Note: the PDK is modified. The flow below ran on IHP SG13G2 with a modified .lib file, in which the cells' delays, pin capacitances and power were randomly rescaled. The results are therefore not those of the original IHP SG13G2. The other PDK files (.lef, .gds, wire RC) are unchanged.

`config.mk`:
```
export PLATFORM = ihp-sg13g2
export DESIGN_NAME = vram_arbiter
export DESIGN_NICKNAME = d
export VERILOG_FILES = /design/src/rtl/vram_arbiter.sv
export SDC_FILE = /design/constraint.sdc
export NUM_CORES = 1
export LEC_CHECK = 0
export ABC_CLOCK_PERIOD_IN_PS = 920
export BUFFER_PORTS_ARGS = -buffer_cell sg13g2_buf_2
export CAP_MARGIN = 5
export CORE_ASPECT_RATIO = 1.5
export CORE_MARGIN = 35
export CORE_UTILIZATION = 51
export DETAILED_ROUTE_END_ITERATION = 10
export LIB_FILES = /design/modified/sg13g2_stdcell_typ_1p20V_25C.lib
export PLACE_DENSITY = 0.85
export SETUP_SLACK_MARGIN = 0.4
export SYNTH_ARGS = -nofsm -noshare
export SYNTH_HDL_FRONTEND = slang
export SYNTH_SLANG_ARGS = --single-unit
```
`constraint.sdc`:
```
create_clock -name Clk -period 0.92 [get_ports Clk]
set_input_delay 0.046 -clock Clk [delete_from_list [all_inputs] [get_ports Clk]]
set_output_delay 0.046 -clock Clk [all_outputs]
set_load 0.05 [all_outputs]
```
`src/rtl/vram_arbiter.sv`:
```
// vram_arbiter: sequences the shared video-memory port between the scanline
// fetch path (video, read-only, priority) and the host port (read/write).
// Each grant runs a fixed WAIT-cycle strobe, then one RECOVER cycle that
// carries the completion pulse. Host starvation is bounded by VMAX.
module vram_arbiter #(
    parameter int unsigned A    = 18,
    parameter int unsigned P    = 1,
    parameter int unsigned WAIT = 2,
    parameter int unsigned VMAX = 4
) (
    input  logic         Clk,
    input  logic         ResetN,
    input  logic         VidReq,
    input  logic [A-1:0] VidAddress,
    input  logic [P-1:0] VidPage,
    output logic [7:0]   VidData,
    output logic         VidValid,
    input  logic         HostReq,
    input  logic         HostWrite,
    input  logic [A-1:0] HostAddress,
    input  logic [P-1:0] HostPage,
    input  logic [7:0]   HostDataIn,
    output logic [7:0]   HostDataOut,
    output logic         HostAck,
    output logic [A-1:0] MemAddress,
    output logic [P-1:0] MemPageMux,
    output logic [7:0]   MemDataOut,
    input  logic [7:0]   MemDataIn,
    output logic         MemRead,
    output logic         MemWrite
);

    localparam logic [3:0] WAIT_INIT = 4'(WAIT - 1);
    localparam logic [3:0] VMAX_L    = 4'(VMAX);

    typedef enum logic [1:0] {
        ST_IDLE,
        ST_VID_ACCESS,
        ST_HOST_ACCESS,
        ST_RECOVER
    } state_t;

    state_t       state_q,      state_d;
    logic [3:0]   wait_q,       wait_d;
    logic [3:0]   streak_q,     streak_d;
    logic         host_write_q, host_write_d;
    logic [A-1:0] mem_addr_q,   mem_addr_d;
    logic [P-1:0] mem_page_q,   mem_page_d;
    logic [7:0]   mem_dout_q,   mem_dout_d;
    logic         mem_read_q,   mem_read_d;
    logic         mem_write_q,  mem_write_d;
    logic [7:0]   vid_data_q,   vid_data_d;
    logic         vid_valid_q,  vid_valid_d;
    logic [7:0]   host_dout_q,  host_dout_d;
    logic         host_ack_q,   host_ack_d;

    // Next-state: grant decision in IDLE, strobe countdown in ACCESS, capture at the last ACCESS edge
    always_comb begin
        state_d      = state_q;
        wait_d       = wait_q;
        streak_d     = streak_q;
        host_write_d = host_write_q;
        mem_addr_d   = mem_addr_q;
        mem_page_d   = mem_page_q;
        mem_dout_d   = mem_dout_q;
        mem_read_d   = mem_read_q;
        mem_write_d  = mem_write_q;
        vid_data_d   = vid_data_q;
        vid_valid_d  = 1'b0;
        host_dout_d  = host_dout_q;
        host_ack_d   = 1'b0;

        unique case (state_q)
            ST_IDLE: begin
                // Video wins a tie unless it has already used its streak allowance
                if (VidReq && !(HostReq && streak_q == VMAX_L)) begin
                    state_d     = ST_VID_ACCESS;
                    wait_d      = WAIT_INIT;
                    mem_addr_d  = VidAddress;
                    mem_page_d  = VidPage;
                    mem_read_d  = 1'b1;
                    mem_write_d = 1'b0;
                    if (!HostReq)
                        streak_d = '0;
                    else if (streak_q != VMAX_L)
                        streak_d = streak_q + 4'd1;
                end else if (HostReq) begin
                    state_d      = ST_HOST_ACCESS;
                    wait_d       = WAIT_INIT;
                    streak_d     = '0;
                    host_write_d = HostWrite;
                    mem_addr_d   = HostAddress;
                    mem_page_d   = HostPage;
                    mem_read_d   = !HostWrite;
                    mem_write_d  = HostWrite;
                    if (HostWrite)
                        mem_dout_d = HostDataIn;
                end
            end
            ST_VID_ACCESS: begin
                if (wait_q == '0) begin
                    state_d     = ST_RECOVER;
                    mem_read_d  = 1'b0;
                    vid_data_d  = MemDataIn;
                    vid_valid_d = 1'b1;
                end else begin
                    wait_d = wait_q - 4'd1;
                end
            end
            ST_HOST_ACCESS: begin
                if (wait_q == '0) begin
                    state_d     = ST_RECOVER;
                    mem_read_d  = 1'b0;
                    mem_write_d = 1'b0;
                    host_ack_d  = 1'b1;
                    if (!host_write_q)
                        host_dout_d = MemDataIn;
                end else begin
                    wait_d = wait_q - 4'd1;
                end
            end
            ST_RECOVER: begin
                state_d = ST_IDLE;
            end
            default: begin
                state_d = ST_IDLE;
            end
        endcase
    end

    // State and registered outputs; reset drops strobes and pulses immediately
    always_ff @(posedge Clk or negedge ResetN) begin
        if (!ResetN) begin
            state_q      <= ST_IDLE;
            wait_q       <= '0;
            streak_q     <= '0;
            host_write_q <= 1'b0;
            mem_addr_q   <= '0;
            mem_page_q   <= '0;
            mem_dout_q   <= '0;
            mem_read_q   <= 1'b0;
            mem_write_q  <= 1'b0;
            vid_data_q   <= '0;
            vid_valid_q  <= 1'b0;
            host_dout_q  <= '0;
            host_ack_q   <= 1'b0;
        end else begin
            state_q      <= state_d;
            wait_q       <= wait_d;
            streak_q     <= streak_d;
            host_write_q <= host_write_d;
            mem_addr_q   <= mem_addr_d;
            mem_page_q   <= mem_page_d;
            mem_dout_q   <= mem_dout_d;
            mem_read_q   <= mem_read_d;
            mem_write_q  <= mem_write_d;
            vid_data_q   <= vid_data_d;
            vid_valid_q  <= vid_valid_d;
            host_dout_q  <= host_dout_d;
            host_ack_q   <= host_ack_d;
        end
    end

    assign VidData     = vid_data_q;
    assign VidValid    = vid_valid_q;
    assign HostDataOut = host_dout_q;
    assign HostAck     = host_ack_q;
    assign MemAddress  = mem_addr_q;
    assign MemPageMux  = mem_page_q;
    assign MemDataOut  = mem_dout_q;
    assign MemRead     = mem_read_q;
    assign MemWrite    = mem_write_q;

endmodule

```
`ihp-sg13g2_excerpts/config.mk`:
```
# Excerpt of ihp-sg13g2/config.mk
# A value set with ?= is a default, which the design's own settings replace.
export DONT_USE_CELLS += \
sg13g2_lgcp_1 \
sg13g2_sighold \
sg13g2_slgcp_1 \
sg13g2_dfrbp_2
export IO_PLACER_V ?= Metal2
export IO_PLACER_H ?= Metal3
export MIN_ROUTING_LAYER    ?= Metal2
export MAX_ROUTING_LAYER    ?= Metal5
```
`ihp-sg13g2_excerpts/tech.lef`:
```
# Excerpt of ihp-sg13g2/lef/sg13g2_tech.lef
LAYER Metal2
  TYPE ROUTING ;
  DIRECTION VERTICAL ;
  PITCH 0.48 ;
  WIDTH 0.20 ;
END Metal2
LAYER Metal3
  TYPE ROUTING ;
  DIRECTION HORIZONTAL ;
  PITCH 0.42 ;
  WIDTH 0.20 ;
END Metal3
LAYER Metal4
  TYPE ROUTING ;
  DIRECTION VERTICAL ;
  PITCH 0.48 ;
  WIDTH 0.20 ;
END Metal4
LAYER Metal5
  TYPE ROUTING ;
  DIRECTION HORIZONTAL ;
  PITCH 0.42 ;
  WIDTH 0.20 ;
END Metal5
# Excerpt of ihp-sg13g2/lef/sg13g2_stdcell.lef
SITE CoreSite
  CLASS CORE ;
  SIZE 0.48 BY 3.78 ;
END CoreSite
```
`ihp-sg13g2_excerpts/setRC.tcl`:
```
# Excerpt of ihp-sg13g2/setRC.tcl
# kohm/um and pF/um, for estimates until the routed wires are extracted.
set_layer_rc -layer Metal2 -resistance 2.53519E-03 -capacitance 1.69121E-04
set_layer_rc -layer Metal3 -resistance 1.54329E-03 -capacitance 1.82832E-04
set_layer_rc -layer Metal4 -resistance 6.31424E-04 -capacitance 1.66454E-04
set_layer_rc -layer Metal5 -resistance 6.84051E-04 -capacitance 8.57431E-05
set_wire_rc -signal -resistance 2.07259E-03 -capacitance 1.73072E-04
set_wire_rc -clock -resistance 2.48603E-03 -capacitance 1.44812E-04
```
`ihp-sg13g2_excerpts/modified/cells.lib`:
```
/* modified .lib: these are not the original PDK's values */
/* Excerpt of the modified library that the flow read. It holds, for a selection of cell families,
   the type with the most total area after synthesis of the first run. It also covers part of the
   worst setup path after layout of the first run. Some of that path's arcs have their delay table,
   with only the index points near the path's slews and loads. Of an arc's conditions, only those
   that set its delay on the path are kept. The other tables are samples, cut to their first index
   points. Other cells, attributes and tables are omitted. */
/* /design/modified/sg13g2_stdcell_typ_1p20V_25C.lib (modified) */
library (sg13g2_stdcell_typ_1p20V_25C) {
  delay_model : table_lookup;
  capacitive_load_unit (1,pf);
  leakage_power_unit : "1pW";
  time_unit : "1ns";
  voltage_unit : "1V";
  input_threshold_pct_fall : 50;
  input_threshold_pct_rise : 50;
  nom_voltage : 1.2;
  output_threshold_pct_fall : 50;
  output_threshold_pct_rise : 50;
  slew_lower_threshold_pct_fall : 20;
  slew_lower_threshold_pct_rise : 20;
  slew_upper_threshold_pct_fall : 80;
  slew_upper_threshold_pct_rise : 80;
  power_lut_template (POWER_7x7ds1) {
    variable_1 : input_transition_time;
    variable_2 : total_output_net_capacitance;
  }
  lu_table_template (TIMING_DELAY_7x7ds1) {
    variable_1 : input_net_transition;
    variable_2 : total_output_net_capacitance;
  }
  power_lut_template (passive_POWER_7x1ds1) {
    variable_1 : input_transition_time;
  }
  cell (sg13g2_a22oi_1) {
    area : 10.8486;
    cell_leakage_power : 99.9828;
    pin (Y) {
      direction : "output";
      function : "!((A1*A2)+(B1*B2))";
      timing () {
        related_pin : "A1";
        timing_sense : negative_unate;
        timing_type : combinational;
        cell_rise (TIMING_DELAY_7x7ds1) {
          index_1 ("0.0186, 0.0966");
          index_2 ("0.001, 0.0234");
          values ( \
            "0.0281192, 0.096486", \
            "0.0426546, 0.113805" \
          );
        }
      }
    }
    pin (A1) {
      direction : "input";
      capacitance : 0.00291739;
    }
    pin (A2) {
      direction : "input";
      capacitance : 0.00290995;
    }
    pin (B1) {
      direction : "input";
      capacitance : 0.0028556;
    }
    pin (B2) {
      direction : "input";
      capacitance : 0.00283447;
    }
  }
  cell (sg13g2_and3_1) {
    area : 12.7008;
    cell_leakage_power : 98.2635;
    pin (X) {
      direction : "output";
      function : "(A*B*C)";
      timing () {
        related_pin : "A";
        timing_sense : positive_unate;
        timing_type : combinational;
        cell_rise (TIMING_DELAY_7x7ds1) {
          index_1 ("0.0186, 0.0966, 0.174");
          index_2 ("0.001, 0.0234");
          values ( \
            "0.0701223, 0.129096", \
            "0.094926, 0.154298", \
            "0.112982, 0.173552" \
          );
        }
      }
    }
    pin (A) {
      direction : "input";
      capacitance : 0.00258643;
    }
    pin (B) {
      direction : "input";
      capacitance : 0.0025647;
    }
    pin (C) {
      direction : "input";
      capacitance : 0.00257293;
    }
  }
  cell (sg13g2_buf_1) {
    area : 7.2576;
    cell_leakage_power : 70.6029;
    pin (X) {
      direction : "output";
      function : "A";
    }
    pin (A) {
      direction : "input";
      capacitance : 0.00269343;
    }
  }
  cell (sg13g2_buf_4) {
    area : 14.5152;
    pin (X) {
      direction : "output";
      function : "A";
      timing () {
        related_pin : "A";
        timing_sense : positive_unate;
        timing_type : combinational;
        cell_fall (TIMING_DELAY_7x7ds1) {
          index_1 ("0.0186, 0.0966, 0.174, 0.3294");
          index_2 ("0.001, 0.0936");
          values ( \
            "0.0424623, 0.0861193", \
            "0.0678947, 0.112237", \
            "0.084677, 0.130438", \
            "0.108558, 0.157613" \
          );
        }
      }
    }
    pin (A) {
      direction : "input";
      capacitance : 0.00440556;
    }
  }
  cell (sg13g2_dfrbpq_1) {
    area : 48.9888;
    cell_leakage_power : 546.252;
    pin (Q) {
      direction : "output";
      function : "IQ";
    }
    pin (CLK) {
      direction : "input";
      capacitance : 0.0026035;
      internal_power () {
        rise_power (passive_POWER_7x1ds1) {
          index_1 ("0.0186, 0.0966, 0.174");
          values ( \
            "0.00751182, 0.00724914, 0.00726709" \
          );
        }
      }
    }
    pin (D) {
      direction : "input";
      capacitance : 0.00133444;
    }
    pin (RESET_B) {
      direction : "input";
      capacitance : 0.00478146;
    }
    ff (IQ,IQN) {
      clear : "RESET_B'";
      clocked_on : "CLK";
      next_state : "D";
    }
  }
  cell (sg13g2_dfrbpq_2) {
    area : 50.8032;
    pin (Q) {
      direction : "output";
      function : "IQ";
      timing () {
        related_pin : "CLK";
        timing_sense : non_unate;
        timing_type : rising_edge;
        cell_fall (TIMING_DELAY_7x7ds1) {
          index_1 ("0.0186, 0.0966");
          index_2 ("0.001, 0.0468");
          values ( \
            "0.118425, 0.16271", \
            "0.145105, 0.189339" \
          );
        }
      }
    }
    pin (CLK) {
      direction : "input";
      capacitance : 0.00261232;
    }
    pin (D) {
      direction : "input";
      capacitance : 0.00133788;
    }
    pin (RESET_B) {
      direction : "input";
      capacitance : 0.00482288;
    }
    ff (IQ,IQN) {
      clear : "RESET_B'";
      clocked_on : "CLK";
      next_state : "D";
    }
  }
  cell (sg13g2_inv_1) {
    area : 5.4432;
    cell_leakage_power : 76.8639;
    pin (Y) {
      direction : "output";
      function : "!(A)";
      timing () {
        related_pin : "A";
        timing_sense : negative_unate;
        timing_type : combinational;
        cell_rise (TIMING_DELAY_7x7ds1) {
          index_1 ("0.0186, 0.0966");
          index_2 ("0.001, 0.0234");
          values ( \
            "0.0168631, 0.0696155", \
            "0.0326634, 0.104451" \
          );
        }
      }
    }
    pin (A) {
      direction : "input";
      capacitance : 0.00355564;
    }
  }
  cell (sg13g2_mux2_1) {
    area : 18.144;
    cell_leakage_power : 253.729;
    pin (X) {
      direction : "output";
      function : "(!S*A0)+(S*A1)";
      timing () {
        related_pin : "S";
        timing_sense : negative_unate;
        timing_type : combinational;
        when : "(A0 * !A1)";
        cell_rise (TIMING_DELAY_7x7ds1) {
          index_1 ("0.0186, 0.0966");
          index_2 ("0.001, 0.0234, 0.039");
          values ( \
            "0.0785822, 0.125667, 0.155371", \
            "0.101227, 0.148382, 0.178096" \
          );
        }
      }
      internal_power () {
        related_pin : "S";
        rise_power (POWER_7x7ds1) {
          index_1 ("0.0186, 0.0966, 0.174");
          index_2 ("0.001, 0.0234");
          values ( \
            "0.00635374, 0.00662016", \
            "0.0062898, 0.00654271", \
            "0.00626796, 0.00647131" \
          );
        }
      }
    }
    pin (A0) {
      direction : "input";
      capacitance : 0.00336447;
    }
    pin (A1) {
      direction : "input";
      capacitance : 0.00349038;
    }
    pin (S) {
      direction : "input";
      capacitance : 0.00611088;
    }
  }
  cell (sg13g2_nand2b_1) {
    area : 9.072;
    cell_leakage_power : 87.4602;
    pin (Y) {
      direction : "output";
      function : "!(!A_N*B)";
    }
    pin (A_N) {
      direction : "input";
      capacitance : 0.00248882;
    }
    pin (B) {
      direction : "input";
      capacitance : 0.00335816;
    }
  }
  cell (sg13g2_nand2b_2) {
    area : 14.5152;
    pin (Y) {
      direction : "output";
      function : "!(!A_N*B)";
      timing () {
        related_pin : "A_N";
        timing_sense : positive_unate;
        timing_type : combinational;
        cell_fall (TIMING_DELAY_7x7ds1) {
          index_1 ("0.0186, 0.0966");
          index_2 ("0.001, 0.0468");
          values ( \
            "0.055581, 0.124234", \
            "0.0807754, 0.149576" \
          );
        }
      }
    }
    pin (A_N) {
      direction : "input";
      capacitance : 0.00244164;
    }
    pin (B) {
      direction : "input";
      capacitance : 0.00623338;
    }
  }
  cell (sg13g2_nand4_1) {
    area : 10.8864;
    pin (Y) {
      direction : "output";
      function : "!(A*B*C*D)";
      timing () {
        related_pin : "B";
        timing_sense : negative_unate;
        timing_type : combinational;
        cell_fall (TIMING_DELAY_7x7ds1) {
          index_1 ("0.0966, 0.174, 0.3294");
          index_2 ("0.001, 0.0234");
          values ( \
            "0.064089, 0.185609", \
            "0.0762538, 0.205653", \
            "0.0938309, 0.242106" \
          );
        }
      }
    }
    pin (A) {
      direction : "input";
      capacitance : 0.00318684;
    }
    pin (B) {
      direction : "input";
      capacitance : 0.00334148;
    }
    pin (C) {
      direction : "input";
      capacitance : 0.00336227;
    }
    pin (D) {
      direction : "input";
      capacitance : 0.00332927;
    }
  }
  cell (sg13g2_nor2b_1) {
    area : 9.072;
    cell_leakage_power : 126.35;
    pin (Y) {
      direction : "output";
      function : "!(A+!B_N)";
      timing () {
        related_pin : "A";
        timing_sense : negative_unate;
        timing_type : combinational;
        cell_rise (TIMING_DELAY_7x7ds1) {
          index_1 ("0.0186, 0.0966, 0.174");
          index_2 ("0.001, 0.0234");
          values ( \
            "0.0218996, 0.104215", \
            "0.0361175, 0.126083", \
            "0.0437821, 0.146817" \
          );
        }
      }
    }
    pin (A) {
      direction : "input";
      capacitance : 0.00321583;
    }
    pin (B_N) {
      direction : "input";
      capacitance : 0.00249252;
    }
  }
  cell (sg13g2_o21ai_1) {
    area : 9.072;
    cell_leakage_power : 150.702;
    pin (Y) {
      direction : "output";
      function : "!((A1+A2)*B1)";
      timing () {
        related_pin : "A1";
        timing_sense : negative_unate;
        timing_type : combinational;
        cell_rise (TIMING_DELAY_7x7ds1) {
          index_1 ("0.0186, 0.0966");
          index_2 ("0.001, 0.0234");
          values ( \
            "0.0394365, 0.13194", \
            "0.0562555, 0.151059" \
          );
        }
      }
      internal_power () {
        related_pin : "B1";
        rise_power (POWER_7x7ds1) {
          index_1 ("0.0186, 0.0966, 0.174");
          index_2 ("0.001, 0.0234, 0.039");
          values ( \
            "0.00119104, 0.00155222, 0.00154686", \
            "0.00108318, 0.00138622, 0.00141363", \
            "0.00118746, 0.00128449, 0.00138039" \
          );
        }
      }
    }
    pin (A1) {
      direction : "input";
      capacitance : 0.00313554;
    }
    pin (A2) {
      direction : "input";
      capacitance : 0.00310676;
    }
    pin (B1) {
      direction : "input";
      capacitance : 0.00298496;
    }
  }
  cell (sg13g2_or2_1) {
    area : 9.072;
    cell_leakage_power : 103.406;
    pin (X) {
      direction : "output";
      function : "(A+B)";
      timing () {
        related_pin : "A";
        timing_sense : positive_unate;
        timing_type : combinational;
        cell_rise (TIMING_DELAY_7x7ds1) {
          index_1 ("0.0186, 0.0966");
          index_2 ("0.001, 0.0234, 0.039");
          values ( \
            "0.0332564, 0.0721812, 0.0978067", \
            "0.0551829, 0.0944165, 0.120073" \
          );
        }
      }
    }
    pin (A) {
      direction : "input";
      capacitance : 0.00288844;
    }
    pin (B) {
      direction : "input";
      capacitance : 0.00268763;
    }
  }
  cell (sg13g2_xor2_1) {
    area : 14.5152;
    cell_leakage_power : 112.738;
    pin (X) {
      direction : "output";
      function : "(A^B)";
      timing () {
        related_pin : "A";
        timing_sense : non_unate;
        timing_type : combinational;
        cell_rise (TIMING_DELAY_7x7ds1) {
          index_1 ("0.0186, 0.0966");
          index_2 ("0.001, 0.0234");
          values ( \
            "0.0428701, 0.139187", \
            "0.0637579, 0.16335" \
          );
        }
      }
    }
    pin (A) {
      direction : "input";
      capacitance : 0.0064347;
    }
    pin (B) {
      direction : "input";
      capacitance : 0.00575188;
    }
  }
}
```
# results with the modified .lib
-- After elaboration in Yosys (flattened, before gate mapping)
Cells that the tools add are included.
- register bits: 58
- input bits: 59
- output and inout bits: 47
- logic and storage cells: 73
- add/subtract/negate cells: 2
- equality and inequality tests: 10
- mux-type cells: 26
- bitwise gates (word level): 2
- reduce and logical (&&, ||, !) cells: 20
- operators with widths (operator ; count):
    18-bit 2-to-1 mux ; 2
    4-bit 2-to-1 mux ; 7
    3-bit AND reduction ; 6
    1-bit 2-to-1 mux ; 10
    4-bit case mux with 2 select lines ; 1
    2-bit 2-to-1 mux ; 3
    2-bit case mux with 3 select lines ; 1
    2-bit AND reduction ; 3
    2-bit nonzero test ; 3
    4-bit by 1-bit adder with 4-bit output, second input constant ; 1
    2-bit == test, second input constant ; 2
    4-bit by 3-bit == test with 1-bit output, second input constant ; 1
    4-bit logical NOT ; 1
    2-bit inequality test, second input constant ; 2
    4-bit by 3-bit inequality test with 1-bit output, second input constant ; 1
    1-bit case mux with 2 select lines ; 2
    4-bit AND reduction ; 1
    4-bit by 1-bit subtractor with 4-bit output, second input constant ; 1
    3-bit by 2-bit inequality test with 1-bit output, second input constant ; 1
    3-bit inequality test, second input constant ; 1
    2-bit by 1-bit == test with 1-bit output, second input constant ; 1
    1-bit logical AND ; 2
    1-bit logical NOT ; 2
    2-bit logical NOT ; 1
    other kinds (3) ; 4

-- Depth between registers and ports, before layout
Gate-level depths: netlist of the first run.
- depth in word-level cells: 6
- gate-level depth with buffers: 7
- depth with buffers taken out: 4

-- Worst setup path before layout of the first run
OpenSTA, ideal clock, no wires.
- path kind: reg-to-reg
- start point: reg wait_q[0]
- end point: reg host_dout_q[0] (netlist: HostDataOut[0])
- setup time: 0.084 ns
- arrival time: 0.577 ns
- required time: 0.836 ns
- setup slack: 0.258 ns
- stages on the path, launching flop included: 5
- path buffers: 0
- clock period less this slack: 0.662 ns
- cells stage by stage: dfrbpq_1 nor4_2 nand2_2 nor2_2 mux2_1
- word-level cells in the longest chain between the ends: 2
- RTL lines (what ; line ; source):
    from (decl) ; 44 ; logic [3:0] wait_q, wait_d;
    from (signal assigned) ; 149 ; wait_q <= wait_d;
    4-bit logical NOT ; 111 ; if (wait_q == '0) begin
    3-bit AND reduction (no source line) ; - ;
    to (signal assigned) ; 159 ; host_dout_q <= host_dout_d;
    to (decl) ; 54 ; logic [7:0] host_dout_q, host_dout_d;
Every way passes these cells.
A chain may end at the register's enable or synchronous reset.

-- Worst setup path after layout of the first run
- start point: reg streak_q[3]
- end point: reg mem_dout_q[1] (netlist: MemDataOut[1])
- word-level cells in the longest chain between the ends: 6
- RTL lines (what ; line ; source):
    from (decl) ; 45 ; logic [3:0] streak_q, streak_d;
    from (signal assigned) ; 150 ; streak_q <= streak_d;
    4-bit by 3-bit == test with 1-bit output ; 76 ; if (VidReq && !(HostReq && streak_q == VMAX_L)) begin
    1-bit logical AND ; 76 ;
    1-bit logical NOT ; 76 ;
    1-bit logical AND ; 76 ;
    1-bit inverter (no source line) ; - ;
    4-bit AND reduction (no source line) ; - ;
    to (signal assigned) ; 154 ; mem_dout_q <= mem_dout_d;
    to (decl) ; 49 ; logic [7:0] mem_dout_q, mem_dout_d;
Every way passes these cells.

-- Cells and area after synthesis of the first run, for the excerpt's cell types
- instances and area (cell ; count ; total area (sq um)):
    dfrbpq_1 ; 58 ; 2841.4
    mux2_1 ; 25 ; 453.6
    o21ai_1 ; 49 ; 444.5
    and3_1 ; 20 ; 254.0
    a22oi_1 ; 22 ; 238.7
    nor2b_1 ; 8 ; 72.6
    buf_1 ; 9 ; 65.3
    nand2b_1 ; 7 ; 63.5
    buf_4 ; 4 ; 58.1
    inv_1 ; 6 ; 32.7
    nand4_1 ; 3 ; 32.7
    or2_1 ; 2 ; 18.1
    xor2_1 ; 1 ; 14.5
    types not in the excerpt (14) ; 38 ; 372.0
    total ; 252 ; 4961.6

-- Worst setup path after layout of the first run, arc by arc
With extracted wires. A load is pins plus wire; the timer also models wire resistance, so a delay can differ from the table's value at that load.
- path kind: reg-to-reg
- clock arrival at the launching flip-flop: 0.2279 ns
- arcs (cell ; timing arc ; transitions ; input wire delay (ns) ; input transition (ns) ; load (pF) ; arc delay (ns)):
    dfrbpq_2 ; CLK -> Q ; rise -> fall ; 0.0000 ; 0.0225 ; 0.0124 ; 0.1308
    nand2b_2 ; A_N -> Y ; fall -> fall ; 0.0002 ; 0.0230 ; 0.0259 ; 0.0939
    o21ai_1 ; A1 -> Y ; fall -> rise ; 0.0006 ; 0.0592 ; 0.0163 ; 0.1119
    nand4_1 ; B -> Y ; rise -> fall ; 0.0003 ; 0.1118 ; 0.0121 ; 0.1274
    buf_4 ; A -> X ; fall -> fall ; 0.0001 ; 0.1105 ; 0.0613 ; 0.0992
    mux2_1 ; S -> X ; fall -> rise ; 0.0007 ; 0.0424 ; 0.0158 ; 0.1164
- arrival time: 0.9099 ns
- required time: 1.0651 ns
- setup slack: 0.1552 ns

# results with the modified .lib
==> implementation parameters, run 1 <==
Parameter                              Value

Critical path
  R2R Setup Slk ... 160 ps
  Origin of the critical flop-to-flop path ... streak_q[3]
  Startpoint of the worst setup timing path ... streak_q[3]
  Buffering stage count on the worst path with inverters included ... 1
  Cells on worst reg2reg path ... 5
  Cell family with most CP delay ... simple AND/OR/NAND/NOR gates
  Critical path arrival ... 910 ps
  Max Fanout on Critical Path ... 8
  Capture point of the critical path ... MemDataOut[1]
  Endpoint type of the worst setup path ... register
  Crit-path max cell delay ... 130 ps
  Worst setup SP type ... register
  Endpoint of the worst register-to-register path ... MemDataOut[1]
  Critical path required time ... 1070 ps
  Ordered cell list for the critical path ... nand2b_2, o21ai_1, nand4_1, buf_4, mux2_1
  Stages on worst setup path ... 5
  Critical-path top delay cell ... sg13g2_dfrbpq_2
  Critical path type ... reg -> reg

Clock tree
  Clock slew at the register clock pins of the worst setup and hold paths ... 20 ps
  Clock Tree Root ... sg13g2_buf_4
  Clock H-tree levels ... 4
  Clock sink count ... 58
  Clock network latency to the later pin of the worst-skew pair ... 230 ps
  Clock Path Buffers ... 2
  CTS tree ... done
  Number of CTS-inserted buffers ... 17

GRT
  GRT overflow ... 0
  First-pass GRT wire length ... 26800 µm
  Number of global-route vias before repair ... 3189
  Initial antenna violation count ... 0
  Aggregate global-route resource usage ... 8.83%
  Pin count of the biggest net entering global routing ... 17

Timing
  Slew Limit Headroom ... 92.5%
  Transition time of the tightest slew-check pin ... 189 ps
  Largest clock skew in the final design ... 6.86 ps
  Number of endpoints with negative hold slack in the final report ... 0
  Total Neg Setup Slack ... 0 ps
  Post-layout minimum cycle time ... 765 ps
  Max Transition Viols Final ... 0
  Maximum frequency from static timing analysis ... 1.31 GHz
  Final worst-path cycle share ... 83.1%
  Hold_ws ... 39.9 ps
  Final setup viols ... 0
  Pins over their fanout limit ... 1
  Worst setup margin ... 155 ps
  Setup repair after global routing missed its margin ... true

Detailed routing
  Routed Metal3 length ... 8380 µm
  Routed length per instance ... 45.6 µm
  Metal4 wire length ... 4110 µm
  Via count ... 3719
  First-iteration detailed-routing DRC count ... 431
  Final routed wirelength across all metal layers ... 23400 µm
  Antenna viol nets, final ... 0
  Length of the first detailed-routing pass in iterations ... 5
  Routed length on Metal2 ... 10900 µm
  Via count normalized by instance count ... 7.25
  Remaining design rule violation count ... 0

Synth
  Synthesis-stage register bit count ... 58
  Synthesis Warnings ... 1
  Main synth FF type ... sg13g2_dfrbpq_1
  Fraction of the yosys area taken by sequential cells ... 57.3%
  Cells after synthesis ... 252
  Average size of a mapped cell ... 19.7 µm²
  Top cells by area in the synthesized netlist ... sg13g2_dfrbpq_1 57%, sg13g2_mux2_1 9.1%, sg13g2_o21ai_1 9.0%, sg13g2_and3_1 5.1%, sg13g2_a22oi_1 4.8%
  Count of cell types in the netlist ... 27
  Post-synthesis instance area ... 4960 µm²
  Post-Synthesis Net Count ... 311
  Fraction of synthesized cell area taken by the top area cell type ... 57.3%
  Synth area leader ... sg13g2_dfrbpq_1

Floorplanning
  Starting utilization of the core area ... 52.8%
  Die Footprint ... 28700 µm²
  CORE AREA ... 9390 µm²
  Number of well taps ... 0
  I/O pins ... 106
  X dimension of the die ... 151 µm
  Vertical die dimension ... 191 µm
  Placement Rows ... 31

Run
  Max Cap Violations ... 0

Finish
  Register Area ... 2910 µm²
  Area of combinational cells with multiple inputs ... 1970 µm²
  Fin area ... 8920 µm²
  Antenna fix cells ... 0
  Final-stage net count ... 559
  Layout-stage area growth over the synthesis result ... 79.7%
  Share of final-layout standard cells stronger than drive strength 1 ... 40.7%
  Final-layout fill cell count ... 135

Worst hold path
  Class of the worst hold path ... in -> reg

Pwr
  Worst IR Drop VDD ... 17.7 mV
  Total power consumption of the routed design ... 12400 µW
  Static Leak ... 0.133 µW
  PwrDens ... 1390 nW/µm²

Status
  Violations in the final reports ... fanout limit
  Outcome ... finished, violations left

Place
  Detailed placer's ending HPWL ... 10400 µm
  Setup slack at placement ... 135 ps
  Area of placed instances ... 6030 µm²
  Buffers added on ports ... 105
  Final weighted congestion in routability-driven placement ... 0.562
==> worst min path at each step <==
stage,from,end,slack (ps),cells after the start
CTS,HostReq,MemWrite,20,4
detailed placement,HostAddress[0],MemAddress[0],160,3
finish,HostReq,host_write_q,40,3
global route,HostReq,host_write_q,30,3
floorplan,ResetN,HostAck,110,0
global placement,HostAddress[10],MemAddress[10],150,3
==> cells in the final DEF (no fill, tap or decap), types with 2 or more instances in the layout <==
master,netlist,layout
sg13g2_nor2b_2,0,3
sg13g2_nor2b_1,8,5
sg13g2_o21ai_1,49,49
sg13g2_dfrbpq_1,58,18
sg13g2_nand4_1,3,3
sg13g2_mux2_1,25,25
sg13g2_buf_2,5,67
sg13g2_nand2_2,1,3
sg13g2_nand2_1,5,3
sg13g2_buf_4,4,9
sg13g2_nor2_2,2,2
sg13g2_nand3b_1,3,3
sg13g2_nand3_1,4,4
sg13g2_a21o_1,2,2
sg13g2_nand2b_2,0,2
sg13g2_nand2b_1,7,5
sg13g2_dfrbpq_2,0,40
sg13g2_nor3_2,0,2
sg13g2_dlygate4sd3_1,0,56
sg13g2_buf_1,9,70
sg13g2_nor2_1,5,5
sg13g2_or2_1,2,2
sg13g2_buf_8,0,76
sg13g2_a22oi_1,22,22
sg13g2_and3_1,20,20
sg13g2_a21oi_1,4,3
sg13g2_inv_1,6,5
==> cell type report <==
type	count	area share, %
timing repair buffer	247	39.2
sequential	58	32.7
multi-input combinational	170	22.1
clock buffer	32	5.62
inverter	6	0.387
==> where the power goes <==
| part | total (µW) | internal (µW) | switching, µW |
|---|---|---|---|
| Sequential | 4370 | 3520 | 851 |
| Clock | 1870 | 847 | 1020 |
| Combinational | 6190 | 2240 | 3950 |
==> Yosys cell counts, types with 2 or more instances <==
cell and count:
sg13g2_nand3b_1 3, sg13g2_and3_1 20, sg13g2_o21ai_1 49, sg13g2_nor2b_1 8, sg13g2_nand2b_1 7, sg13g2_nand3_1 4
sg13g2_nand2_1 5, sg13g2_buf_1 9, sg13g2_a21o_1 2, sg13g2_nor2_1 5, sg13g2_nor3_1 3, sg13g2_a22oi_1 22
sg13g2_nor2_2 2, sg13g2_a21oi_1 4, sg13g2_nand4_1 3, sg13g2_buf_2 5, sg13g2_mux2_1 25, sg13g2_inv_1 6
sg13g2_or2_1 2, sg13g2_dfrbpq_1 58, sg13g2_buf_4 4
==> through the flow <==
stage	util (%)	std cells
detailed placement	64.2	373
finish	94.9	513
floorplan	-	252
global route	94.9	513
CTS	85.5	499
global placement	64.2	373
==> flip-flops by register name, summed over array words and instances, names as in the netlist <==
register,flops
host_write_q,1
MemRead,1
HostDataOut,8
VidData,8
MemAddress,18
MemWrite,1
wait_q,4
VidValid,1
HostAck,1
streak_q,4
MemPageMux,1
MemDataOut,8
state_q,2
==> logic make-up (layout without fill, tap and decap cells) <==
kind of cell	count (synthesis)	in the layout	share of synthesized area [%]
AOI/OAI and AO/OA	78	78	15.3
xor gates and xnor gates	1	1	0.293
buffers and inverters	24	285	4.06
DFF	58	58	57.3
muxes	25	25	9.14
and+or+nand+nor	66	66	13.9
==> repair_timing <==
action,CTS,global route
setup buffers,38,14
hold buffers,56,0
endpoints found under the setup margin,67,104
pin swaps,17,10
endpoints found under the hold margin,47,0
gates resized for setup,59,128
==> metal layers <==
layer   global-route usage (%)  up-vias  share of wire, %
Metal3                    11.8      447                36
Metal5                       0        -             0.056
Metal1                       -     1476                 -
Metal2                    24.1     1788                47
Metal4                   0.696        8                18
==> worst register-to-register path, delay by kind of cell (launching register included) <==
| family | cells | stage delay [ps] |
|---|---|---|
| buffers and inverters | 1 | 100 |
| muxes | 1 | 120 |
| and+or+nand+nor | 2 | 220 |
| DFF | 1 | 130 |
| AOI/OAI and AO/OA | 1 | 110 |
Note: power is estimated with default switching activity, not from simulation.
==> run 2: changes to the inputs <==
--- a/config.mk
+++ b/config.mk
@@ -5,7 +5,7 @@
 export SDC_FILE = /design/constraint.sdc
 export NUM_CORES = 1
 export LEC_CHECK = 0
-export ABC_CLOCK_PERIOD_IN_PS = 920
+export ABC_CLOCK_PERIOD_IN_PS = 800
 export BUFFER_PORTS_ARGS = -buffer_cell sg13g2_buf_2
 export CAP_MARGIN = 5
 export CORE_ASPECT_RATIO = 1.5
==> constraint.sdc (replaced) <==
create_clock -name Clk -period 0.8 [get_ports Clk]
set_input_delay 0.04 -clock Clk [delete_from_list [all_inputs] [get_ports Clk]]
set_output_delay 0.04 -clock Clk [all_outputs]
set_load 0.05 [all_outputs]
# results with the modified .lib
==> run 2 against run 1 <==
- the flow now stops in global routing
- area after synthesis stayed put
- synthesized cell count stayed put
==> implementation parameters, run 2 <==
Parameter                              Value

Synth
  Fraction of the yosys area taken by sequential cells ... 57.3%
  Count of cell types in the netlist ... 27
  Cell with the most instances after synthesis ... sg13g2_dfrbpq_1
  Synth area leader ... sg13g2_dfrbpq_1
  Synthesis Warnings ... 1
  Post-Synthesis Net Count ... 311
  Fraction of synthesized cell area taken by the top area cell type ... 57.3%
  Cells after synthesis ... 252
  Post-synthesis instance area ... 4960 µm²
  Main synth FF type ... sg13g2_dfrbpq_1
  Synthesis-stage register bit count ... 58
  Average size of a mapped cell ... 19.7 µm²
  Commonest cells post-synth ... 58 x sg13g2_dfrbpq_1, 49 x sg13g2_o21ai_1, 25 x sg13g2_mux2_1, 22 x sg13g2_a22oi_1, 20 x sg13g2_and3_1
  Top cells by area in the synthesized netlist ... sg13g2_dfrbpq_1 57%, sg13g2_mux2_1 9.1%, sg13g2_o21ai_1 9.0%, sg13g2_and3_1 5.1%, sg13g2_a22oi_1 4.8%

Floorplanning
  I/O pins ... 106
  Starting utilization of the core area ... 52.8%
  Vertical die dimension ... 191 µm
  X dimension of the die ... 151 µm
  Placement Rows ... 31

Place
  Final weighted congestion in routability-driven placement ... 0.564
  Buffers added on ports ... 105
  Detailed placer's ending HPWL ... 10600 µm

GRT
  Pin count of the biggest net entering global routing ... 17

Clock tree
  Clock H-tree levels ... 4
  Clock Path Buffers ... 2
  Clock Tree Root ... sg13g2_buf_4
  Number of CTS-inserted buffers ... 17
  Clock sink count ... 58

Timing
  Worst endpoint after global-route timing repair ... MemAddress[4]$_DFFE_PN0P_/D
  Worst End Pin Type ... register data pin

Status
  Stopping stage ... global routing
  Error Message ... [ERROR DPL-0038] Utilization greater than 100%, impossible to legalize
  Outcome ... aborted with a tool error
## run 2: cell counts after synthesis
Identical to the previous run, type by type.
## run 2: what timing repair did
item	4_1_cts
resized for setup	187
setup buffers	64
hold buffers	58
cloned	0
pin swaps	32
endpoints found under the hold margin	49
setup endpoints to repair	105
## run 2: metrics by stage
step / setup slack [ps] / util [%] / cell area [µm²] / instances
CTS: 160 / 96.0 / 9020 / 531
detailed placement: 68.6 / 64.6 / 6070 / 377
global placement: 106 / 64.6 / 6070 / 377
floorplan: 149 / - / 5140 / 252
## run 2: kinds of logic after synthesis
group	Yosys count	synth area share, %
buffers and inverters	24	4.06
AO/OA/AOI/OAI	78	15.3
XOR/XNOR	1	0.293
AND/OR/NAND/NOR	66	13.9
flip-flops	58	57.3
multiplexers	25	9.14
==> run 3: changes to the inputs <==
--- a/config.mk
+++ b/config.mk
@@ -8,13 +8,11 @@
 export ABC_CLOCK_PERIOD_IN_PS = 800
 export BUFFER_PORTS_ARGS = -buffer_cell sg13g2_buf_2
 export CAP_MARGIN = 5
-export CORE_ASPECT_RATIO = 1.5
 export CORE_MARGIN = 35
-export CORE_UTILIZATION = 51
+export CORE_UTILIZATION = 37
 export DETAILED_ROUTE_END_ITERATION = 10
 export LIB_FILES = /design/modified/sg13g2_stdcell_typ_1p20V_25C.lib
-export PLACE_DENSITY = 0.85
-export SETUP_SLACK_MARGIN = 0.4
+export PLACE_DENSITY_LB_ADDON = 0.15
 export SYNTH_ARGS = -nofsm -noshare
 export SYNTH_HDL_FRONTEND = slang
 export SYNTH_SLANG_ARGS = --single-unit
# results with the modified .lib
==> run 3 against run 2 <==
- the flow now finishes, with violations (fanout limit)
==> implementation parameters, run 3 (synthesis results as in run 1) <==
Parameter                              Value

Detailed routing
  Routed length on Metal2 ... 6750 µm
  Uppermost signal routing layer after detailed routing ... Metal4
  Metal4 wire length ... 440 µm
  Via count ... 2661
  Via count normalized by instance count ... 5.71
  First-iteration detailed-routing DRC count ... 126
  Antenna viol nets, final ... 0
  Routed length per instance ... 29.4 µm
  Routed Metal3 length ... 6520 µm
  Final routed wirelength across all metal layers ... 13700 µm
  Length of the first detailed-routing pass in iterations ... 4
  Remaining design rule violation count ... 0

Finish
  Layout-stage area growth over the synthesis result ... 51.0%
  Share of final-layout standard cells stronger than drive strength 1 ... 28.8%
  Final-stage net count ... 521
  Most frequent cells in the layout ... 111 x sg13g2_buf_2, 58 x sg13g2_dfrbpq_1, 58 x sg13g2_dlygate4sd3_1
  Most common cell after layout, fill and taps aside ... sg13g2_buf_2
  Final-layout fill cell count ... 631
  Area of combinational cells with multiple inputs ... 1920 µm²
  Largest register FFs ... 18
  Register Area ... 2840 µm²
  Final Util ... 59.1%
  Antenna fix cells ... 0

Timing
  Total Neg Setup Slack ... 0 ps
  Slew Limit Headroom ... 93.7%
  Post-layout minimum cycle time ... 726 ps
  Largest clock skew in the final design ... 2.66 ps
  Transition time of the tightest slew-check pin ... 158 ps
  Maximum frequency from static timing analysis ... 1.38 GHz
  Number of endpoints with negative hold slack in the final report ... 0
  Max Transition Viols Final ... 0
  Setup repair after global routing missed its margin ... false
  Final worst-path cycle share ... 90.8%
  Pins over their fanout limit ... 1
  Final setup viols ... 0

Pwr
  PwrDens ... 1460 nW/µm²
  Static Leak ... 0.399 µW
  Worst IR Drop VDD ... 13.5 mV

GRT
  Initial antenna violation count ... 0
  GRT overflow ... 0
  Number of global-route vias before repair ... 2759
  Pin count of the biggest net entering global routing ... 17
  Aggregate global-route resource usage ... 5.26%
  First-pass GRT wire length ... 19600 µm

Place
  Buffers added on ports ... 105
  Final weighted congestion in routability-driven placement ... 0.554
  Detailed placer's ending HPWL ... 10200 µm

Run
  Max Cap Violations ... 0

Critical path
  Ordered cell list for the critical path ... nand2b_1, o21ai_1, nand4_1, buf_1, buf_2, mux2_1
  Critical path arrival ... 870 ps
  Crit-path max cell delay ... 150 ps
  Critical path required time ... 950 ps
  Max Fanout on Critical Path ... 8
  Critical-path top delay cell ... sg13g2_dfrbpq_1
  Worst setup SP type ... register
  Endpoint type of the worst setup path ... register
  Critical path type ... reg -> reg

Floorplanning
  Placement Rows ... 29
  Starting utilization of the core area ... 39.1%
  Vertical die dimension ... 186 µm
  CORE AREA ... 12700 µm²
  X dimension of the die ... 186 µm
  Number of well taps ... 0
  I/O pins ... 106
  Die Footprint ... 34500 µm²

Status
  Violations in the final reports ... fanout limit
  Outcome ... finished, violations left

Clock tree
  Clock H-tree levels ... 4
  Clock sink count ... 58
  Clock Path Buffers ... 2
  Clock slew at the register clock pins of the worst setup and hold paths ... 20 ps
  Clock Tree Root ... sg13g2_buf_4
  CTS tree ... done
  Number of CTS-inserted buffers ... 17
  Clock network latency to the later pin of the worst-skew pair ... 230 ps

Worst hold path
  Class of the worst hold path ... in -> reg
[run 3: power breakdown]
| part | total, µW | switching [µW] | internal [µW] |
|---|---|---|---|
| combinational | 4700 | 3420 | 1280 |
| clock | 1780 | 885 | 899 |
| sequential | 4440 | 510 | 3930 |
| total | 10900 | 4810 | 6120 |
[run 3: layout make-up]
cell class              count  share of cell area (%)
multi-input cells         170                    25.6
inverters                   6                   0.436
flip-flops and latches     58                    37.9
clock buffers              23                    5.81
repair buffers            209                    30.2
[run 3: critical path: cells and delay by family (launching register included)]
kind | cells | cell delay [ps]
compound gates | 1 | 90
mux | 1 | 100
buf+inv | 2 | 150
simple gates | 2 | 150
flops | 1 | 150
[run 3: routing by layer]
metal / GRT usage [%] / vias up
Metal3: 8.92 / 63
Metal1: - / 1387
Metal2: 12.4 / 1211
Metal5: 0 / -
Metal4: 0.0513 / 0
[run 3: worst paths after layout]
check                          startpoint             to  slack, ps  cells after the start
min                        HostAddress[9]  MemAddress[9]        170                      4
min reg2reg                      MemWrite       MemWrite        200                      2
max in group asynchronous          ResetN  MemDataOut[1]        340                      4
max                           streak_q[2]  MemDataOut[5]         70                      6
max reg2reg                   streak_q[2]  MemDataOut[5]         70                      6
min in group asynchronous          ResetN    streak_q[3]        210                      2
[run 3: what timing repair did]
action	in CTS	in global routing
resized for setup	0	1
setup buffers	0	2
hold endpoints to repair	51	0
setup endpoints to repair	0	1
hold buffers	59	0
[run 3: stage by stage]
stage	instances	worst slack, ps	hold slack (ps)	power (µW)	instance area, µm²
6_report	466	73.5	173	10900	7500
3_3_place_gp	382	78.3	149	9030	6080
5_1_grt	466	23.5	158	11600	7500
2_1_floorplan	252	138	105	7690	4960
4_1_cts	464	10.6	162	11000	7480
3_5_place_dp	382	75.1	150	9070	6080
==> run 4: changes to the inputs <==
--- a/config.mk
+++ b/config.mk
@@ -5,11 +5,11 @@
 export SDC_FILE = /design/constraint.sdc
 export NUM_CORES = 1
 export LEC_CHECK = 0
-export ABC_CLOCK_PERIOD_IN_PS = 800
+export ABC_CLOCK_PERIOD_IN_PS = 900
 export BUFFER_PORTS_ARGS = -buffer_cell sg13g2_buf_2
 export CAP_MARGIN = 5
 export CORE_MARGIN = 35
-export CORE_UTILIZATION = 37
+export CORE_UTILIZATION = 45
 export DETAILED_ROUTE_END_ITERATION = 10
 export LIB_FILES = /design/modified/sg13g2_stdcell_typ_1p20V_25C.lib
 export PLACE_DENSITY_LB_ADDON = 0.15
==> constraint.sdc (replaced) <==
create_clock -name Clk -period 0.9 [get_ports Clk]
set_input_delay 0.045 -clock Clk [delete_from_list [all_inputs] [get_ports Clk]]
set_output_delay 0.045 -clock Clk [all_outputs]
set_load 0.05 [all_outputs]
# results with the modified .lib
==> run 4 against run 3 <==
- the flow still finishes with violations (fanout limit)
- clock-buffer cell count stayed put
- global-route usage is 0.77 points higher
- critical path depth is 2 lower
- core utilization is 11 points higher
- combinational power is 11% lower
- clock skew hardly changed
- die area is 11% lower
- setup slack better by 59 ps
- non-clock buffer count is 4 lower
- sequential share of layout area is 0.18 points higher
- fmax is 5.3% lower
==> implementation parameters, run 4 (synthesis results as in run 1) <==
Parameter                              Value

Clock tree
  Total of cells resized after clock tree synthesis ... 0
  Setup Buffers After CTS ... 0
  Clock Tree Root ... sg13g2_buf_4
  Clock Path Buffers ... 2
  Clock H-tree levels ... 4
  Number of CTS-inserted buffers ... 17
  Clock network latency to the later pin of the worst-skew pair ... 230 ps
  CTS tree ... done
  Clock slew at the register clock pins of the worst setup and hold paths ... 20 ps
  Clock sink count ... 58

Critical path
  Worst setup SP type ... register
  Critical path required time ... 1040 ps
  Critical path type ... reg -> reg
  Endpoint type of the worst setup path ... register
  Critical path arrival ... 910 ps
  Max Fanout on Critical Path ... 8

Place
  Area of placed instances ... 6060 µm²
  Total instance count after detailed placement ... 380
  Detailed placer's ending HPWL ... 10400 µm
  Final weighted congestion in routability-driven placement ... 0.555
  Buffers added on ports ... 105

Floorplanning
  Vertical die dimension ... 175 µm
  Die Footprint ... 30600 µm²
  Starting utilization of the core area ... 46.5%
  CORE AREA ... 10700 µm²
  X dimension of the die ... 175 µm
  I/O pins ... 106
  Placement Rows ... 27
  Number of well taps ... 0

Finish
  Fin area ... 7460 µm²
  Share of final-layout standard cells stronger than drive strength 1 ... 28.6%
  Largest register FFs ... 18
  Most frequent cells in the layout ... 110 x sg13g2_buf_2, 59 x sg13g2_dlygate4sd3_1, 58 x sg13g2_dfrbpq_1
  Layout-stage area growth over the synthesis result ... 50.3%
  Most common cell after layout, fill and taps aside ... sg13g2_buf_2
  Antenna fix cells ... 0
  Final Util ... 69.8%
  Final Instance Count excl. Fillers ... 462
  Final-stage net count ... 517

GRT
  First-pass GRT wire length ... 20500 µm
  Initial antenna violation count ... 0
  Aggregate global-route resource usage ... 6.03%
  Pin count of the biggest net entering global routing ... 17
  GRT overflow ... 0
  Number of global-route vias before repair ... 2841

Timing
  Slew Limit Headroom ... 92.6%
  Max Transition Viols Final ... 0
  Setup repair after global routing missed its margin ... false
  Pins over their fanout limit ... 1
  Number of endpoints with negative hold slack in the final report ... 0
  Post-layout minimum cycle time ... 767 ps
  Final setup viols ... 0
  Hold_ws ... 182 ps
  Total Neg Setup Slack ... 0 ps
  Transition time of the tightest slew-check pin ... 186 ps
  Maximum frequency from static timing analysis ... 1.30 GHz
  Final worst-path cycle share ... 85.3%
  Largest clock skew in the final design ... 2.96 ps

Detailed routing
  Via count ... 2680
  First-iteration detailed-routing DRC count ... 167
  Length of the first detailed-routing pass in iterations ... 4
  Final routed wirelength across all metal layers ... 14100 µm
  Antenna viol nets, final ... 0
  Metal4 wire length ... 226 µm
  Routed length on Metal2 ... 7210 µm
  Routed length per instance ... 30.5 µm
  Routed Metal3 length ... 6640 µm
  Via count normalized by instance count ... 5.80
  Remaining design rule violation count ... 0

Worst hold path
  Class of the worst hold path ... in -> reg

Status
  Violations in the final reports ... fanout limit
  Outcome ... finished, violations left

Run
  Max Cap Violations ... 0

Pwr
  Power share of the sequential group ... 40.7%
  Combinational share of power ... 43.3%
  Cell-internal power ... 5440 µW
  Worst IR Drop VDD ... 9.65 mV
  Proportion of total power due to net switching ... 44.0%
  PwrDens ... 1300 nW/µm²
  Net load switching power ... 4270 µW
  Static Leak ... 0.264 µW
  Part of the total power dissipated in the clock network ... 16.0%
[run 4: per-stage QoR]
step           worst slack, ps  power, µW
2_1_floorplan              238       6830
3_3_place_gp               135       8010
3_5_place_dp               131       8090
4_1_cts                    129       9780
5_1_grt                   73.4      10300
6_report                   133       9710
[run 4: final cells by class]
| cell class | count | area, µm² |
|---|---|---|
| fill | 482 | 3220 |
| sequential | 58 | 2840 |
| timing repair buffer | 205 | 2230 |
| multi-input combinational | 170 | 1920 |
| clock buffer | 23 | 435 |
| inverter | 6 | 32.7 |
[run 4: final timing paths]
check,slack [ps],endpoint,depth (start not counted),from
setup / recovery,130,HostDataOut[7],4,wait_q[0]
hold / removal,180,MemAddress[4],4,HostAddress[4]
max in group asynchronous,400,HostDataOut[1],4,ResetN
hold reg to reg,200,MemWrite,2,MemWrite
setup reg to reg,130,HostDataOut[7],4,wait_q[0]
min in group asynchronous,210,MemAddress[3],2,ResetN
[run 4: repair_timing]
action | 4_1_cts | 5_1_grt
setup endpoints to repair | 0 | 0
hold buffers | 59 | 0
hold endpoints to repair | 52 | 0
[run 4: critical path: stages, from the launching register on]
cell and delay, ps:
sg13g2_dfrbpq_1 160, sg13g2_nor4_2 160, sg13g2_nand2_2 70, sg13g2_nor2_2 160, sg13g2_mux2_1 140
[run 4: power groups by stage]
stage,Sequential [µW],Clock (µW),Combinational (µW)
2_1_floorplan,5480,0,1350
3_3_place_gp,3930,0,4080
3_5_place_dp,3960,0,4130
4_1_cts,3950,1580,4240
5_1_grt,4050,1680,4540
6_report,3950,1550,4200
[run 4: routing by layer]
layer | track usage, % | share of wire (%)
Metal4 | 0.0425 | 1.6
Metal2 | 14.4 | 51
Metal5 | 0 | 0
Metal3 | 10.1 | 47
